File: src/rtl/monitor_secuencia_pkg.sv
// Shared definitions for the JK-counter sequence monitor: state encoding,
// the 0-4-14-6-3-12-11-13 cycle and lookup helpers over 4-bit codes.
package monitor_secuencia_pkg;

    typedef enum logic [1:0] {
        SYNC  = 2'd0,
        TRACK = 2'd1,
        FAULT = 2'd2
    } estado_t;

    localparam int unsigned LARGO_SEC = 8;
    localparam logic [3:0] SECUENCIA [LARGO_SEC] = '{
        4'd0, 4'd4, 4'd14, 4'd6, 4'd3, 4'd12, 4'd11, 4'd13
    };

    function automatic logic es_legal(input logic [3:0] codigo);
        logic r;
        r = 1'b0;
        for (int i = 0; i < int'(LARGO_SEC); i++) begin
            if (SECUENCIA[i] == codigo) r = 1'b1;
        end
        return r;
    endfunction

    // Codes outside the cycle map to index 0; callers gate on es_legal.
    function automatic logic [2:0] indice(input logic [3:0] codigo);
        logic [2:0] r;
        r = 3'd0;
        for (int i = 0; i < int'(LARGO_SEC); i++) begin
            if (SECUENCIA[i] == codigo) r = 3'(i);
        end
        return r;
    endfunction

    function automatic logic [3:0] siguiente(input logic [3:0] codigo);
        logic [2:0] pos;
        pos = indice(codigo) + 3'd1;
        return SECUENCIA[pos];
    endfunction

endpackage

File: src/rtl/monitor_secuencia_if.sv
// Sample bus between the counter under test and its monitor.
interface monitor_secuencia_if #(
    parameter int unsigned W_CNT = 8
);
    logic             EN;
    logic [3:0]       Q;
    logic             LOCK;
    logic [2:0]       POS;
    logic             ERR;
    logic             ILEGAL;
    logic             FAULT;
    logic [W_CNT-1:0] ERRORES;
    logic [W_CNT-1:0] VUELTAS;

    modport master (
        output EN, Q,
        input  LOCK, POS, ERR, ILEGAL, FAULT, ERRORES, VUELTAS
    );

    modport slave (
        input  EN, Q,
        output LOCK, POS, ERR, ILEGAL, FAULT, ERRORES, VUELTAS
    );
endinterface

File: src/rtl/monitor_secuencia_tabla_secuencia.sv
// Combinational lookup of a 4-bit code: legality, cycle index and successor.
module tabla_secuencia
    import monitor_secuencia_pkg::*;
(
    input  logic [3:0] codigo,
    output logic       esLegal_c,
    output logic [2:0] indice_c,
    output logic [3:0] sucesor_c
);

    always_comb begin
        esLegal_c = es_legal(codigo);
        indice_c  = indice(codigo);
        sucesor_c = siguiente(codigo);
    end

endmodule

File: src/rtl/monitor_secuencia.sv
// Registered checker for the arbitrary-sequence JK counter: tracks lock,
// position, mismatches, illegal codes, laps and a sticky fault.
module monitor_secuencia
    import monitor_secuencia_pkg::*;
#(
    parameter int unsigned MAX_ERR = 3,
    parameter int unsigned W_CNT   = 8
) (
    input  logic C,
    input  logic R,
    monitor_secuencia_if.slave bus
);

    localparam int unsigned W_CONSEC = (MAX_ERR < 2) ? 1 : $clog2(MAX_ERR + 1);
    localparam logic [W_CNT-1:0]    CNT_MAX    = '1;
    localparam logic [W_CONSEC-1:0] CONSEC_LIM = W_CONSEC'(MAX_ERR);

    estado_t             estado, estadoSig;
    logic [3:0]          prevQ, prevSig;
    logic [W_CONSEC-1:0] consec, consecSig;
    logic                lockR, lockSig;
    logic [2:0]          posR, posSig;
    logic                errR, errSig;
    logic                ilegalR, ilegalSig;
    logic                faultR, faultSig;
    logic [W_CNT-1:0]    errores, erroresSig;
    logic [W_CNT-1:0]    vueltas, vueltasSig;

    logic       qLegal;
    logic [2:0] qIndice;
    logic [3:0] unusedSucesorQ;
    logic       prevLegal;
    logic [2:0] unusedIndicePrev;
    logic [3:0] prevSucesor;

    tabla_secuencia tablaQ (
        .codigo    (bus.Q),
        .esLegal_c (qLegal),
        .indice_c  (qIndice),
        .sucesor_c (unusedSucesorQ)
    );

    tabla_secuencia tablaPrev (
        .codigo    (prevQ),
        .esLegal_c (prevLegal),
        .indice_c  (unusedIndicePrev),
        .sucesor_c (prevSucesor)
    );

    // State and every output register; reset clears all of it.
    always_ff @(posedge C) begin
        if (R) begin
            estado  <= SYNC;
            prevQ   <= 4'd0;
            consec  <= '0;
            lockR   <= 1'b0;
            posR    <= 3'd0;
            errR    <= 1'b0;
            ilegalR <= 1'b0;
            faultR  <= 1'b0;
            errores <= '0;
            vueltas <= '0;
        end else begin
            estado  <= estadoSig;
            prevQ   <= prevSig;
            consec  <= consecSig;
            lockR   <= lockSig;
            posR    <= posSig;
            errR    <= errSig;
            ilegalR <= ilegalSig;
            faultR  <= faultSig;
            errores <= erroresSig;
            vueltas <= vueltasSig;
        end
    end

    always_comb begin
        estadoSig  = estado;
        prevSig    = prevQ;
        consecSig  = consec;
        lockSig    = lockR;
        posSig     = posR;
        errSig     = 1'b0;
        ilegalSig  = 1'b0;
        faultSig   = faultR;
        erroresSig = errores;
        vueltasSig = vueltas;

        if (bus.EN) begin
            case (estado)
                SYNC: begin
                    if (qLegal) begin
                        prevSig   = bus.Q;
                        posSig    = qIndice;
                        estadoSig = TRACK;
                        lockSig   = 1'b1;
                    end else begin
                        ilegalSig = 1'b1;
                    end
                end
                TRACK: begin
                    if (prevLegal && (bus.Q == prevSucesor)) begin
                        prevSig   = bus.Q;
                        posSig    = qIndice;
                        consecSig = '0;
                        if ((prevQ == 4'd13) && (bus.Q == 4'd0) && (vueltas != CNT_MAX))
                            vueltasSig = vueltas + W_CNT'(1);
                    end else begin
                        errSig    = 1'b1;
                        consecSig = consec + W_CONSEC'(1);
                        if (errores != CNT_MAX)
                            erroresSig = errores + W_CNT'(1);
                        if (qLegal) begin
                            prevSig = bus.Q;
                            posSig  = qIndice;
                        end else begin
                            ilegalSig = 1'b1;
                            estadoSig = SYNC;
                            lockSig   = 1'b0;
                        end
                        // Reaching the limit overrides the drop back to SYNC.
                        if (consecSig == CONSEC_LIM) begin
                            estadoSig = FAULT;
                            faultSig  = 1'b1;
                            lockSig   = 1'b0;
                        end
                    end
                end
                FAULT: begin
                end
                default: begin
                    estadoSig = SYNC;
                end
            endcase
        end
    end

    assign bus.LOCK    = lockR;
    assign bus.POS     = posR;
    assign bus.ERR     = errR;
    assign bus.ILEGAL  = ilegalR;
    assign bus.FAULT   = faultR;
    assign bus.ERRORES = errores;
    assign bus.VUELTAS = vueltas;

endmodule

File: src/flat_wrapper.sv
// flat-port wrapper written by rule: the top's interface ports become plain ports
module monitor_secuencia_flat import monitor_secuencia_pkg::*;
#(
    parameter int unsigned MAX_ERR = 3,
    parameter int unsigned W_CNT   = 8
)
  (C, R, bus_EN, bus_Q, bus_LOCK, bus_POS, bus_ERR, bus_ILEGAL, bus_FAULT, bus_ERRORES, bus_VUELTAS);
  monitor_secuencia_if #(.W_CNT(W_CNT)) bus_i ();
  input  logic C;
  input  logic R;
  input wire logic [$bits(bus_i.EN)-1:0] bus_EN;
  input wire logic [$bits(bus_i.Q)-1:0] bus_Q;
  output wire logic [$bits(bus_i.LOCK)-1:0] bus_LOCK;
  output wire logic [$bits(bus_i.POS)-1:0] bus_POS;
  output wire logic [$bits(bus_i.ERR)-1:0] bus_ERR;
  output wire logic [$bits(bus_i.ILEGAL)-1:0] bus_ILEGAL;
  output wire logic [$bits(bus_i.FAULT)-1:0] bus_FAULT;
  output wire logic [$bits(bus_i.ERRORES)-1:0] bus_ERRORES;
  output wire logic [$bits(bus_i.VUELTAS)-1:0] bus_VUELTAS;
  assign bus_i.EN = bus_EN;
  assign bus_i.Q = bus_Q;
  assign bus_LOCK = bus_i.LOCK;
  assign bus_POS = bus_i.POS;
  assign bus_ERR = bus_i.ERR;
  assign bus_ILEGAL = bus_i.ILEGAL;
  assign bus_FAULT = bus_i.FAULT;
  assign bus_ERRORES = bus_i.ERRORES;
  assign bus_VUELTAS = bus_i.VUELTAS;
  monitor_secuencia #(.MAX_ERR(MAX_ERR), .W_CNT(W_CNT)) u_core (.C(C), .R(R), .bus(bus_i));
endmodule
File: config.mk
export PLATFORM = ihp-sg13g2
export DESIGN_NAME = monitor_secuencia_flat
export DESIGN_NICKNAME = d
export VERILOG_FILES = /design/src/rtl/monitor_secuencia_pkg.sv /design/src/rtl/monitor_secuencia_if.sv /design/src/rtl/monitor_secuencia_tabla_secuencia.sv /design/src/rtl/monitor_secuencia.sv /design/src/flat_wrapper.sv
export SDC_FILE = /design/constraint.sdc
export NUM_CORES = 1
export LEC_CHECK = 0
export BUFFER_PORTS_ARGS = -buffer_cell sg13g2_buf_4
export CORE_MARGIN = 20
export CORE_UTILIZATION = 58
export DETAILED_ROUTE_END_ITERATION = 10
export GPL_ROUTABILITY_DRIVEN = 0
export PLACE_DENSITY_LB_ADDON = 0.25
export SYNTH_ARGS = -nofsm -noshare
export SYNTH_HDL_FRONTEND = slang
export SYNTH_SLANG_ARGS = --single-unit
File: constraint.sdc
create_clock -name C -period 1.4 [get_ports C]
set_input_delay 0.14 -clock C [delete_from_list [all_inputs] [get_ports C]]
set_output_delay 0.14 -clock C [all_outputs]
set_load 0.05 [all_outputs]
==> Yosys cells after proc, flatten, opt, wreduce, memory -nomap -nowiden <==
Memory sizes are Yosys's and may differ from the RTL's.
Index checks and enable logic that the tools add are counted.
{ "classes": {"n_mux": 53, "order_cmp": 1, "n_addsub": 4, "eq_ne": 24, "n_reduce_logical": 16, "bitwise_logic": 5} }
{ "ops": {"columns": ["cell", "count"], "rows": [
  ["2-to-1 mux 3 bit", 14],
  ["== test 4 bit (first input constant)", 8],
  ["2-to-1 mux 1 bit", 25],
  ["adder 8 x 1 -> 8 bit (second input constant)", 2],
  ["== test 3 x 4 -> 1 bit (first input constant)", 4],
  ["2-to-1 mux 4 bit", 4],
  ["inequality test 8 bit (second input constant)", 2],
  ["AND reduction 4 bit", 3],
  ["2-to-1 mux 2 bit", 5],
  ["AND reduction 5 bit", 2],
  ["== test 2 x 4 -> 1 bit (first input constant)", 2],
  ["zero test 4 bit", 2],
  ["case mux 4 bit (2 select lines)", 1],
  ["case mux 2 bit (3 select lines)", 1],
  ["case mux 3 bit (2 select lines)", 1],
  ["== test 2 bit (second input constant)", 2],
  ["== test 4 bit", 1],
  ["== test 4 bit (second input constant)", 1],
  ["greater-or-equal comparator 4 bit (second input constant)", 1],
  ["inverter 1 bit", 4],
  ["inverter 3 -> 4 bit", 1],
  ["case mux 1 bit (2 select lines)", 2],
  ["AND reduction 2 bit", 2],
  ["adder 3 x 1 -> 3 bit (second input constant)", 1],
  ["other kinds (10)", 12]
]} }
{ "word_totals": {"n_memories": 1, "in_bits": 7, "mem_bits_ro": 32, "reg_bits": 31} }
{ "mem_list": {"columns": ["name", "depth", "width", "read_ports", "rd_clocked_by_memory_dff", "write_ports", "line", "rtl"], "rows": [
  ["(no name shown)", 8, 4, 1, 0, 0, "monitor_secuencia_pkg.sv:38", "return SECUENCIA[pos];"]
]} }

==> Logic depth before layout (Yosys ltp) <==
Gate-level depths: netlist of run 1.
{ "logic_depth": {"depth_word": 17, "mapped_depth": 8} }

==> Cells and area by module <==
Synthesis of run 1 repeated with hierarchy kept, for this count alone.
{ "unflattened": {"hier_cells": 221, "area_unflattened_um2": 3416.4} }
{ "modules_own_cells": {"columns": ["module", "cells_per_inst", "area_per_inst_um2", "instances"], "rows": [
  ["monitor_secuencia", 173, 2977.4, 1],
  ["tabla_secuencia at u_core.tablaPrev", 25, 235.8, 1],
  ["tabla_secuencia at u_core.tablaQ", 23, 203.2, 1]
]} }

==> Worst setup path after synthesis of run 1 <==
No wires, ideal clock.
{ "synth_timing": {"kind": "register to register", "startpoint": "register u_core.prevQ[1]", "endpoint": "register u_core.errores[5] (netlist: u_core.bus.ERRORES[5])", "required_ns": 1.262, "synth_period_minus_slack_ns": 1.284, "arrival_ns": 1.146, "path_buffers": 1, "stages_incl_launch_ff": 8, "path_slack_ns": 0.116, "path_cell_list": "dfrbpq_1 > buf_16 > or2_1 > o21ai_1 > a221oi_1 > nor2b_2 > o21ai_1 > a221oi_1"} }
{ "synth_via": {"elab_chain_cells": 17, "word_cells_on_any_way": 32, "cone_classes": "add/sub: 1; eq/ne: 8; mux: 17; bitwise: 2; reduce/logical: 3; memory: 1"} }
{ "synth_rtl": {"columns": ["item", "line", "rtl"], "rows": [
  ["start, declared", "monitor_secuencia.sv:19", "logic [3:0] prevQ, prevSig;"],
  ["start signal, assigned", "monitor_secuencia.sv:65", "prevQ <= prevSig;"],
  ["== test 3 x 4 -> 1 bit", "monitor_secuencia_pkg.sv:20, monitor_secuencia_pkg.sv:30", null],
  ["2-to-1 mux 1 bit", null, null],
  ["2-to-1 mux 3 bit (6 in a row)", null, null],
  ["adder 3 x 1 -> 3 bit", "monitor_secuencia_pkg.sv:37", "pos = indice(codigo) + 3'd1;"],
  ["inverter 3 -> 4 bit (not written as such)", "monitor_secuencia_pkg.sv:38", null],
  ["memory (8 x 4 bit)", null, null],
  ["2-to-1 mux 4 bit (not written as such) (2 in a row)", "monitor_secuencia_pkg.sv:38", null],
  ["== test 4 bit", "monitor_secuencia.sv:102", "if (prevLegal && (bus.Q == prevSucesor)) begin"],
  ["logical AND 1 bit *", "monitor_secuencia.sv:102", null],
  ["inverter 1 bit (no line) *", null, null],
  ["AND reduction 4 bit (no line) *", null, null],
  ["end signal, assigned", "monitor_secuencia.sv:72", "errores <= erroresSig;"],
  ["end, declared", "monitor_secuencia.sv:26", "logic [W_CNT-1:0] errores, erroresSig;"]
]} }
Mark *: on every way between the ends. The rest lies on a longest branch, timed or not. The select of a mux whose other input is x is not followed.
A chain may end at the register's enable or synchronous reset.

==> Worst setup path in the final report of run 1 <==
{ "layout_timing": {"startpoint": "register u_core.estado[0]", "endpoint": "register u_core.errores[5] (netlist: u_core.bus.ERRORES[5])"} }
{ "layout_via": {"elab_chain_cells": 2} }
{ "layout_rtl": {"columns": ["item", "line", "rtl"], "rows": [
  ["start, declared", "monitor_secuencia.sv:18", "estado_t estado, estadoSig;"],
  ["start signal, assigned", "monitor_secuencia.sv:64", "estado <= estadoSig;"],
  ["== test 2 x 1 -> 1 bit", "monitor_secuencia.sv:90", "case (estado)"],
  ["AND reduction 4 bit (no line)", null, null]
]} }
Every way passes these cells.

==> key figures, run 1 <==
Clock tree
  – Clk sinks: 31
  – CTS Hold Buffers Added: 0
  – CTS Buf Count: 9
  – Max Root-Sink Buffers: 2
  – Htree depth: 3
  – Skew-Pair Late Insertion Delay: 210 ps
  – CTS root buf: buf_4
  – Clk pin slew, worst setup/hold paths: 30 ps
  – TritonCTS clock tree: done

Worst setup path
  – Crit path DAT: 1370 ps
  – R2R Path Start: u_core.estado[0]$_SDFFE_PP0P_
  – Crit path cell chain: nand3b_1 > buf_1 > nor4_2 > o21ai_1 > a221oi_1
  – Slowest stage delay, CP: 290 ps
  – Critical path's slowest cell: nor4_2
  – Critical R2R Capture: u_core.bus.ERRORES[5]$_SDFFE_PP0P_
  – CP Data Required Time: 1470 ps
  – Worst R2R Path Depth: 5
  – Crit path kind: reg2reg
  – Number of buffers and inverters on the critical path: 1
  – Reg-to-reg slack, setup: 110 ps
  – Startpoint types: register
  – Max FO, Critical Path: 6
  – Setup crit end kind: register
  – CP top delay family: simple AND/OR/NAND/NOR gates

Timing
  – Tcrit/Tclk final: 92.5%
  – Max transition margin: 86.7%
  – Clock skew: 5.08 ps
  – Unrepaired setup endpoints after global routing: false
  – Max Slew Vio Count: 0
  – Sum Neg Setup Slack: 0 ps
  – Post-layout min period: 1290 ps
  – Endpoints failing setup: 0
  – Max-fanout violation count: 0
  – Max Fclk: 0.772 GHz
  – Tightest Pin Transition: 333 ps
  – Fin. Hold Viols: 0
  – Final worst slack: 105 ps

Routing
  – Initial DRC Count: 108
  – Via Count: 1816
  – Vias per cell: 5.66
  – Pre-Repair DR Iteration Count: 4
  – Wire per inst: 19.3 um
  – DRC viols: 0
  – Antenna-violating nets left: 0
  – Final WL: 6190 um

Hold path
  – Hold Crit Class: in2reg
  – Hold_sp: R
  – Hold Crit Depth: 2
  – WHS Endpoint: u_core.bus.VUELTAS[7]$_SDFFE_PP0P_

GRT
  – Largest net degree at the start of global routing: 9
  – Total GRT Usage: 6.51%
  – Initial antenna violation count: 0
  – First-pass GRT wire length: 10300 um
  – GRT overflow: 0
  – Vias in the first global route: 1773

Layout
  – Layout Nets: 329
  – Util after Layout: 74.6%
  – Final cell area excluding filler cells: 0.00439 mm^2
  – N_diodes: 0
  – Area Overhead vs Synth: 23.2%
  – Filler Cell Count: 273
  – Share of cells above drive strength 1: 16.2%

Floorplan
  – Starting Density: 60.6%
  – Well Taps: 0
  – Core Area: 0.00588 mm^2
  – Core Rows: 20
  – Chip Height: 118 um
  – Die extent in x: 118 um
  – Io pins: 30
  – Die ar.: 0.0140 mm^2

Pwr
  – Pwr dens: 428 mW/mm^2
  – Leakage power: 118 nW
  – Overall Power: 0.00188 W
  – VDD IR-drop max: 0.00611 V

Place
  – Port Buf Inserts: 29
  – Detail Placement HPWL: 4920 um
  – Area after DPL: 0.00421 mm^2
  – DP Worst Slack: 30.0 ps

Yosys
  – Share of the synthesized area in the top cell type: 42.6%
  – Synth Flop Type: dfrbpq_1
  – Netlist cell types: 36
  – Post-Synthesis Cell Area: 0.00356 mm^2
  – Yosys warning count: 1
  – Gate Count Post-Synth: 239
  – Synth Register Bits: 31
  – Most area-consuming cells after synthesis: dfrbpq_1 43%, a21oi_1 6.4%, o21ai_1 5.6%, nor2_1 5.5%, mux2_1 3.6%
  – Post-synth top area cell: dfrbpq_1
  – Post-synthesis sequential area ratio: 42.6%
  – Syn_area_per_cell: 14.9 um^2

Job
  – Max-cap violations: 0

Status
  – Status: completed
## per-layer routing
metal	wire length (um)	track usage, %	vias up	part of all wire [%]
Metal1	-	-	985	-
Metal2	3440	17.4	787	56
Metal3	2550	9.60	44	41
Metal4	199	0.103	0	3.2
Metal5	0	0	-	0
## cell families (layout without fill, tap and decap cells)
group                  count (synthesis)  in the layout  share of synthesized area [%]
multiplexers                           7              7                           3.57
XOR/XNOR                               7              7                           2.85
flip-flops                            31             31                           42.6
AO/OA/AOI/OAI                         60             60                           16.8
other                                  1             31                          0.204
AND/OR/NAND/NOR                      103            103                           26.8
buffers and inverters                 30             82                           7.08
## cell usage after synthesis (2+ instances only)
cell type  instances
a221oi_1           7
nand3b_1           4
nor2b_1           11
dfrbpq_1          31
xnor2_1            5
nand2b_2           2
inv_1             18
nor4_1             2
and2_1             4
a22oi_1            3
xor2_1             2
nand2_1           16
nand3_1            4
a21oi_1           25
o21ai_1           22
nand4_1            3
nor2_1            27
a21o_1             3
nor4_2             2
buf_1              6
mux2_1             7
or2_1              3
nand2b_1           7
buf_2              3
and3_1             2
and4_1             2
nor3_1             9
## stage by stage
step           instances  hold WS, ps
6_report             321         84.2
3_5_place_dp         309          290
3_3_place_gp         309          289
2_1_floorplan        269          231
4_1_cts              319         77.4
5_1_grt              321         80.3
## placed cells by master, fill, tap and decap left out, types with 9 or more instances in the layout
master	synthesis	layout
nor2_1	27	27
buf_1	6	23
nand2_1	16	15
a21oi_1	25	24
dfrbpq_1	31	28
buf_4	1	39
tiehi	1	31
nor2b_1	11	11
o21ai_1	22	22
inv_1	18	19
nor3_1	9	9
## worst max-delay path by stage
stage                                  start                                  to  cells past startpoint  slack (ps)
3_5_place_dp    u_core.prevQ[1]$_SDFFE_PP0P_  u_core.bus.ERRORES[5]$_SDFFE_PP0P_                      6          30
2_1_floorplan   u_core.prevQ[1]$_SDFFE_PP0P_  u_core.bus.ERRORES[5]$_SDFFE_PP0P_                      7         120
5_1_grt         u_core.prevQ[1]$_SDFFE_PP0P_  u_core.bus.ERRORES[3]$_SDFFE_PP0P_                      6           2
3_3_place_gp    u_core.prevQ[1]$_SDFFE_PP0P_  u_core.bus.VUELTAS[5]$_SDFFE_PP0P_                      6          40
6_report       u_core.estado[0]$_SDFFE_PP0P_  u_core.bus.ERRORES[5]$_SDFFE_PP0P_                      5         110
4_1_cts         u_core.prevQ[1]$_SDFFE_PP0P_  u_core.bus.ERRORES[5]$_SDFFE_PP0P_                      6          20
## cell type report
class	instances	area, um^2	area share [%]
inverters	18	98.0	2.23
multi-input cells	177	1790	40.9
clock buffers	9	131	2.98
clock inverters	1	5.44	0.124
tie cells	31	225	5.13
flip-flops and latches	31	1520	34.7
repair buffers	54	611	13.9
## sequential cells by signal, indices dropped and copies added (netlist names), 2 cells and up
register,flops
u_core.estado,2
u_core.consec,2
u_core.bus.POS,3
u_core.prevQ,4
u_core.bus.VUELTAS,8
u_core.bus.ERRORES,8
## worst register-to-register path: cells and delay by family, from the launching register on
kind	cells	stage delay, ps
simple gates	2	490
flops	1	220
compound gates	2	290
buf+inv	1	150
## repair_timing
item,in CTS,in global routing
gates resized for setup,0,5
setup endpoints to repair,0,13
setup buffers,0,2
## report_power, final
group	internal [W]	total, W	switching (W)
Clock	0.000236	0.000432	0.000196
Sequential	0.00123	0.00125	0.0000158
Combinational	0.0000771	0.000199	0.000122
No activity file was read; power rests on OpenSTA's default activity.
==> run 2: changes to the inputs <==
==> constraint.sdc (replaced) <==
create_clock -name C -period 1.4 [get_ports C]
set_input_delay 0.14 -clock C [delete_from_list [all_inputs] [get_ports C]]
set_output_delay 0.14 -clock C [all_outputs]
set_load 0.1 [all_outputs]
==> run 2 against run 1 <==
Effect of this change: sequential share of layout area decreased by 0.28 points; count of clock-buffer cells in the layout grew 5; hold slack improved by 6.8 ps; non-clock buffer count increased by 3; wire length up 1.2%; setup slack worse by 42 ps; clock skew rose by 2.4 ps; critical path depth rose by 1; clock power increased by 14%; combinational power grew 13%; critical path type unchanged.
==> key figures, run 2 (same netlist as run 1, synthesis figures left out) <==
Floorplan
  – Chip Height: 118 um (unchanged)
  – Starting Density: 60.6% (unchanged)
  – Well Taps: 0 (unchanged)
  – Core Rows: 20 (unchanged)
  – Io pins: 30 (unchanged)
  – Die ar.: 0.0140 mm^2 (unchanged)
  – Core Area: 0.00588 mm^2 (unchanged)
  – Die extent in x: 118 um (unchanged)

Worst setup path
  – Max FO, Critical Path: 7 (was 6)
  – Worst R2R Path Depth: 6 (was 5)
  – Slowest stage delay, CP: 250 ps (was 290 ps)
  – Startpoint types: register (unchanged)
  – Crit path cell chain: buf_2 > or4_2 > nor4_2 > nand2b_2 > nor3_1 > mux2_1 (was nand3b_1 > buf_1 > nor4_2 > o21ai_1 > a221oi_1)
  – Critical R2R Capture: u_core.bus.VUELTAS[5]$_SDFFE_PP0P_ (was u_core.bus.ERRORES[5]$_SDFFE_PP0P_)
  – Crit path DAT: 1430 ps (was 1370 ps)
  – Setup crit end kind: register (unchanged)
  – CP Data Required Time: 1500 ps (was 1470 ps)
  – Crit path kind: reg2reg (unchanged)
  – Critical path's slowest cell: or4_2 (was nor4_2)
  – Reg-to-reg slack, setup: 60 ps (was 110 ps)
  – R2R Path Start: u_core.prevQ[1]$_SDFFE_PP0P_ (was u_core.estado[0]$_SDFFE_PP0P_)

GRT
  – Largest net degree at the start of global routing: 9 (unchanged)
  – First-pass GRT wire length: 10400 um (was 10300 um)
  – Vias in the first global route: 1801 (was 1773)
  – Total GRT Usage: 6.65% (was 6.51%)
  – GRT overflow: 0 (unchanged)
  – Initial antenna violation count: 0 (unchanged)

Routing
  – Antenna-violating nets left: 0 (unchanged)
  – DRC viols: 0 (unchanged)
  – Final WL: 6260 um (was 6190 um)
  – Wire per inst: 19.0 um (was 19.3 um)
  – Via Count: 1855 (was 1816)
  – Vias per cell: 5.64 (was 5.66)
  – Initial DRC Count: 108 (unchanged)
  – Pre-Repair DR Iteration Count: 4 (unchanged)

Timing
  – Max transition margin: 89.1% (was 86.7%)
  – Endpoints failing setup: 0 (unchanged)
  – Tightest Pin Transition: 274 ps (was 333 ps)
  – Clock skew: 7.45 ps (was 5.08 ps)
  – Post-layout min period: 1340 ps (was 1290 ps)
  – Max Fclk: 0.748 GHz (was 0.772 GHz)
  – Sum Neg Setup Slack: 0 ps (unchanged)
  – Fin. Hold Viols: 0 (unchanged)
  – Tcrit/Tclk final: 95.5% (was 92.5%)
  – Max Slew Vio Count: 0 (unchanged)
  – Max-fanout violation count: 0 (unchanged)
  – Hold slack: 91.0 ps (was 84.2 ps)

Clock tree
  – Skew-Pair Late Insertion Delay: 220 ps (was 210 ps)
  – Clk pin slew, worst setup/hold paths: 40 ps (was 30 ps)
  – Htree depth: 3 (unchanged)
  – Clk sinks: 31 (unchanged)
  – TritonCTS clock tree: done (unchanged)
  – CTS root buf: buf_4 (unchanged)
  – CTS Buf Count: 9 (unchanged)
  – Max Root-Sink Buffers: 2 (unchanged)

Hold path
  – Hold Crit Depth: 2 (unchanged)
  – WHS Endpoint: u_core.bus.POS[0]$_SDFFE_PP0P_ (was u_core.bus.VUELTAS[7]$_SDFFE_PP0P_)
  – Hold Crit Class: in2reg (unchanged)
  – Hold_sp: R (unchanged)

Layout
  – Layout Nets: 332 (was 329)
  – Share of cells above drive strength 1: 16.7% (was 16.2%)
  – Util after Layout: 75.6% (was 74.6%)
  – Area Overhead vs Synth: 24.8% (was 23.2%)
  – Final cell area excluding filler cells: 0.00444 mm^2 (was 0.00439 mm^2)
  – N_diodes: 0 (unchanged)
  – Commonest non-fill, non-tap cell in the layout: buf_4 (unchanged)
  – Filler Cell Count: 276 (was 273)
  – Most frequent cells in the layout: 38 x buf_4, 31 x buf_1, 31 x tiehi (was 39 x buf_4, 31 x tiehi, 28 x dfrbpq_1)

Pwr
  – Pwr dens: 442 mW/mm^2 (was 428 mW/mm^2)
  – Leakage power: 113 nW (was 118 nW)
  – VDD IR-drop max: 0.00341 V (was 0.00611 V)

Status
  – Status: completed (unchanged)

Place
  – Port Buf Inserts: 29 (unchanged)
  – Area after DPL: 0.00423 mm^2 (was 0.00421 mm^2)
  – Detail Placement HPWL: 4920 um (about the same)

Job
  – Max-cap violations: 0 (unchanged)
-- run 2: cell count changes in the layout (fill, tap and decap cells not counted) --
cell | previous run | this run
buf_4 | 39 | 38
nand2_2 | 2 | 1
nand2_1 | 15 | 16
dfrbpq_2 | 3 | 7
buf_2 | 1 | 2
dfrbpq_1 | 28 | 24
buf_1 | 23 | 31
-- run 2: layout make-up --
type | count | area [um^2] | area share [%]
timing repair buffer | 57 | 628 | 14.1
clock buffer | 14 | 167 | 3.76
sequential | 31 | 1530 | 34.5
inverter | 18 | 98.0 | 2.20
multi-input combinational | 177 | 1790 | 40.3
tie | 31 | 225 | 5.06
clock inverter | 1 | 5.44 | 0.122
-- run 2: worst max path at each step --
stage / start / end / slack [ps] / depth (start not counted)
final: u_core.prevQ[1]$_SDFFE_PP0P_ / u_core.bus.VUELTAS[5]$_SDFFE_PP0P_ / 60 / 6
after global routing: u_core.prevQ[1]$_SDFFE_PP0P_ / u_core.bus.VUELTAS[3]$_SDFFE_PP0P_ / -8 / 8
after CTS: u_core.prevQ[1]$_SDFFE_PP0P_ / u_core.bus.ERRORES[5]$_SDFFE_PP0P_ / 5 / 7
after detailed placement: u_core.prevQ[1]$_SDFFE_PP0P_ / u_core.bus.ERRORES[5]$_SDFFE_PP0P_ / 30 / 7
after global placement: u_core.prevQ[3]$_SDFFE_PP0P_ / u_core.bus.ERRORES[7]$_SDFFE_PP0P_ / 40 / 7
after floorplan: u_core.bus.VUELTAS[1]$_SDFFE_PP0P_ / u_core.bus.VUELTAS[2]$_SDFFE_PP0P_ / 30 / 6
-- run 2: critical path: cells and delay by family (launching register included) --
kind          cells  cell delay, ps
mux               1             190
simple gates      4             700
buf+inv           1             100
flops             1             210
-- run 2: report_power, final --
group          switching (W)  total [W]  internal [W]
clock network       0.000215   0.000492      0.000277
registers          0.0000172    0.00125       0.00123
logic               0.000146   0.000225     0.0000788
-- run 2: routing by layer --
layer	routed length (um)	track usage, %	share of wire [%]
Metal2	3420	17.7	55
Metal3	2580	9.93	41
Metal4	243	0	3.9
Metal5	21	0	0.34
-- run 2: through the flow --
step | power, W | std cells | setup slack (ps)
floorplan | 0.00143 | 269 | 30.6
global placement | 0.00147 | 310 | 42.8
detailed placement | 0.00148 | 310 | 34.0
CTS | 0.00197 | 325 | 5.06
global route | 0.00204 | 329 | -8.07
finish | 0.00196 | 329 | 62.9
-- run 2: timing repair --
item,4_1_cts,5_1_grt
hold buffers,0,0
gates resized for setup,0,6
setup buffers,0,4
setup endpoints to repair,0,18
==> run 3: changes to the inputs <==
--- a/config.mk
+++ b/config.mk
@@ -7,9 +7,10 @@
 export LEC_CHECK = 0
 export BUFFER_PORTS_ARGS = -buffer_cell sg13g2_buf_4
 export CORE_MARGIN = 20
-export CORE_UTILIZATION = 58
+export CORE_UTILIZATION = 52
 export DETAILED_ROUTE_END_ITERATION = 10
 export GPL_ROUTABILITY_DRIVEN = 0
+export GPL_TIMING_DRIVEN = 0
 export PLACE_DENSITY_LB_ADDON = 0.25
 export SYNTH_ARGS = -nofsm -noshare
 export SYNTH_HDL_FRONTEND = slang
==> constraint.sdc (replaced) <==
create_clock -name C -period 1.2 [get_ports C]
set_input_delay 0.12 -clock C [delete_from_list [all_inputs] [get_ports C]]
set_output_delay 0.12 -clock C [all_outputs]
set_load 0.1 [all_outputs]
==> run 3 against run 2 <==
Effect of this change: the flow now finishes with violations (negative setup slack); via count is 6.3% higher; clock power up 18%; cell count increased by 5.2%; first-iteration DRC count decreased by 7.4%; global-route usage increased by 0.31 points; combinational power grew 41%; non-clock buffer count up 18; critical path depth grew 3; count of clock-buffer cells in the layout down 1; total power up 20%.
==> key figures, run 3 (same netlist as run 1, synthesis figures left out) <==
Worst setup path
  – Crit path DAT: 1510 ps (was 1430 ps)
  – Worst Setup EP: u_core.bus.ERRORES[0]$_SDFFE_PP0P_ (was u_core.bus.VUELTAS[5]$_SDFFE_PP0P_)
  – R2R Path Start: u_core.prevQ[1]$_SDFFE_PP0P_ (unchanged)
  – CP Data Required Time: 1310 ps (was 1500 ps)
  – Crit path kind: reg2reg (unchanged)
  – Startpoint types: register (unchanged)
  – Reg-to-reg slack, setup: -200 ps (was 60 ps)
  – Max FO, Critical Path: 8 (was 7)
  – Setup crit end kind: register (unchanged)
  – Worst R2R Path Depth: 9 (was 6)
  – Critical R2R Capture: u_core.bus.ERRORES[0]$_SDFFE_PP0P_ (was u_core.bus.VUELTAS[5]$_SDFFE_PP0P_)
  – CP startpoint: u_core.prevQ[1]$_SDFFE_PP0P_ (unchanged)

GRT
  – Largest net degree at the start of global routing: 9 (unchanged)
  – Initial antenna violation count: 0 (unchanged)
  – GRT overflow: 0 (unchanged)
  – First-pass GRT wire length: 11800 um (was 10400 um)
  – Total GRT Usage: 6.97% (was 6.65%)
  – Vias in the first global route: 1909 (was 1801)

Clock tree
  – Skew-Pair Late Insertion Delay: 230 ps (was 220 ps)
  – Max Root-Sink Buffers: 2 (unchanged)
  – Htree depth: 3 (unchanged)
  – Clk sinks: 31 (unchanged)
  – CTS root buf: buf_4 (unchanged)
  – CTS Buf Count: 9 (unchanged)
  – TritonCTS clock tree: done (unchanged)
  – Clk pin slew, worst setup/hold paths: 40 ps (about the same)

Timing
  – Max Slew Vio Count: 0 (unchanged)
  – Final worst slack: -205 ps (was 62.9 ps)
  – Hold slack: 87.9 ps (was 91.0 ps)
  – Max-fanout violation count: 0 (unchanged)
  – Post-layout min period: 1400 ps (was 1340 ps)
  – Max Fclk: 0.712 GHz (was 0.748 GHz)
  – Unrepaired setup endpoints after global routing: true
  – Fin. Hold Viols: 0 (unchanged)
  – Max transition margin: 87.3% (was 89.1%)
  – Clock skew: 9.46 ps (was 7.45 ps)
  – Tightest Pin Transition: 318 ps (was 274 ps)
  – Endpoints failing setup: 22 (was 0)
  – Tcrit/Tclk final: 117% (was 95.5%)
  – Sum Neg Setup Slack: -2760 ps (was 0 ps)

Floorplan
  – Starting Density: 54.3% (was 60.6%)
  – Io pins: 30 (unchanged)
  – Core Rows: 21 (was 20)
  – Core Area: 0.00655 mm^2 (was 0.00588 mm^2)
  – Chip Height: 123 um (was 118 um)
  – Die ar.: 0.0151 mm^2 (was 0.0140 mm^2)
  – Die extent in x: 123 um (was 118 um)
  – Well Taps: 0 (unchanged)

Layout
  – Commonest non-fill, non-tap cell in the layout: buf_4 (unchanged)
  – Final cell area excluding filler cells: 0.00485 mm^2 (was 0.00444 mm^2)
  – Share of cells above drive strength 1: 24.3% (was 16.7%)
  – N_diodes: 0 (unchanged)
  – Layout Nets: 350 (was 332)
  – Util after Layout: 74.0% (was 75.6%)
  – Area Overhead vs Synth: 36.2% (was 24.8%)
  – Most frequent cells in the layout: 38 x buf_4, 34 x buf_1, 31 x tiehi (was 38 x buf_4, 31 x buf_1, 31 x tiehi)

Routing
  – Via Count: 1972 (was 1855)
  – Initial DRC Count: 100 (was 108)
  – Final WL: 7390 um (was 6260 um)
  – Pre-Repair DR Iteration Count: 4 (unchanged)
  – DRC viols: 0 (unchanged)
  – Vias per cell: 5.70 (was 5.64)
  – Wire per inst: 21.3 um (was 19.0 um)
  – Antenna-violating nets left: 0 (unchanged)

Status
  – Failing checks: negative setup slack
  – Status: finished with violations (was completed)

Hold path
  – Hold Crit Class: in2reg (unchanged)

Place
  – Detail Placement HPWL: 5160 um (was 4920 um)
  – DP Worst Slack: -454 ps (was 34.0 ps)
  – Area after DPL: 0.00426 mm^2 (was 0.00423 mm^2)
  – Port Buf Inserts: 27 (was 29)

Pwr
  – VDD IR-drop max: 0.00449 V (was 0.00341 V)
  – Leakage power: 138 nW (was 113 nW)
  – Pwr dens: 485 mW/mm^2 (was 442 mW/mm^2)

Job
  – Max-cap violations: 0 (unchanged)
-- run 3: changes by cell type in the layout (fill, tap and decap cells not counted), sizes merged --
cell | previous run | this run
buf | 71 | 88
-- run 3: how the worst min path moves through the flow --
stage,from,endpoint,slack (ps),cells past startpoint
floorplan,bus_EN,u_core.estado[0]$_SDFFE_PP0P_,210,1
global placement,u_core.bus.FAULT$_SDFFE_PP0P_,u_core.bus.FAULT$_SDFFE_PP0P_,290,2
detailed placement,u_core.bus.FAULT$_SDFFE_PP0P_,u_core.bus.FAULT$_SDFFE_PP0P_,290,2
CTS,bus_EN,u_core.estado[0]$_SDFFE_PP0P_,80,2
global route,bus_EN,u_core.estado[0]$_SDFFE_PP0P_,60,2
finish,bus_EN,u_core.estado[0]$_SDFFE_PP0P_,90,2
-- run 3: cell type report --
type | instances | area (um^2)
Sequential cell | 31 | 1540
Clock inverter | 1 | 5.44
Fill cell | 308 | 1700
Clock buffer | 13 | 160
Tie cell | 31 | 225
Inverter | 18 | 98.0
Buffer | 11 | 147
Timing Repair Buffer | 64 | 833
Multi-Input combinational cell | 177 | 1850
-- run 3: report_power, final --
group	switching, W	total (W)	internal (W)
registers	0.0000182	0.00145	0.00144
logic	0.000190	0.000318	0.000128
clock network	0.000269	0.000583	0.000314
-- run 3: per-layer routing --
layer / GRT usage [%] / wire (um) / part of all wire [%]
Metal2: 19.1 / 4060 / 55
Metal3: 9.97 / 2990 / 40
Metal4: 0 / 333 / 4.5
Metal5: 0 / 0 / 0
-- run 3: metrics by stage --
| stage | instances | power [W] |
|---|---|---|
| finish | 346 | 0.00235 |
| global route | 346 | 0.00244 |
| CTS | 340 | 0.00236 |
| detailed placement | 306 | 0.00174 |
| global placement | 296 | 0.00173 |
| floorplan | 269 | 0.00166 |
-- run 3: timing repair --
item | in CTS | in global routing
hold buffers | 0 | 0
gates resized for setup | 25 | 6
setup endpoints to repair | 21 | 23
setup buffers | 23 | 8
pin swaps | 17 | 15
-- run 3: critical path: stages (launching register included) --
cell and delay [ps]:
dfrbpq_2 200, buf_16 80, buf_16 70, xor2_1 100, and4_1 90, a221oi_1 160
nor2b_2 250, buf_1 110, o21ai_1 70, mux2_1 140
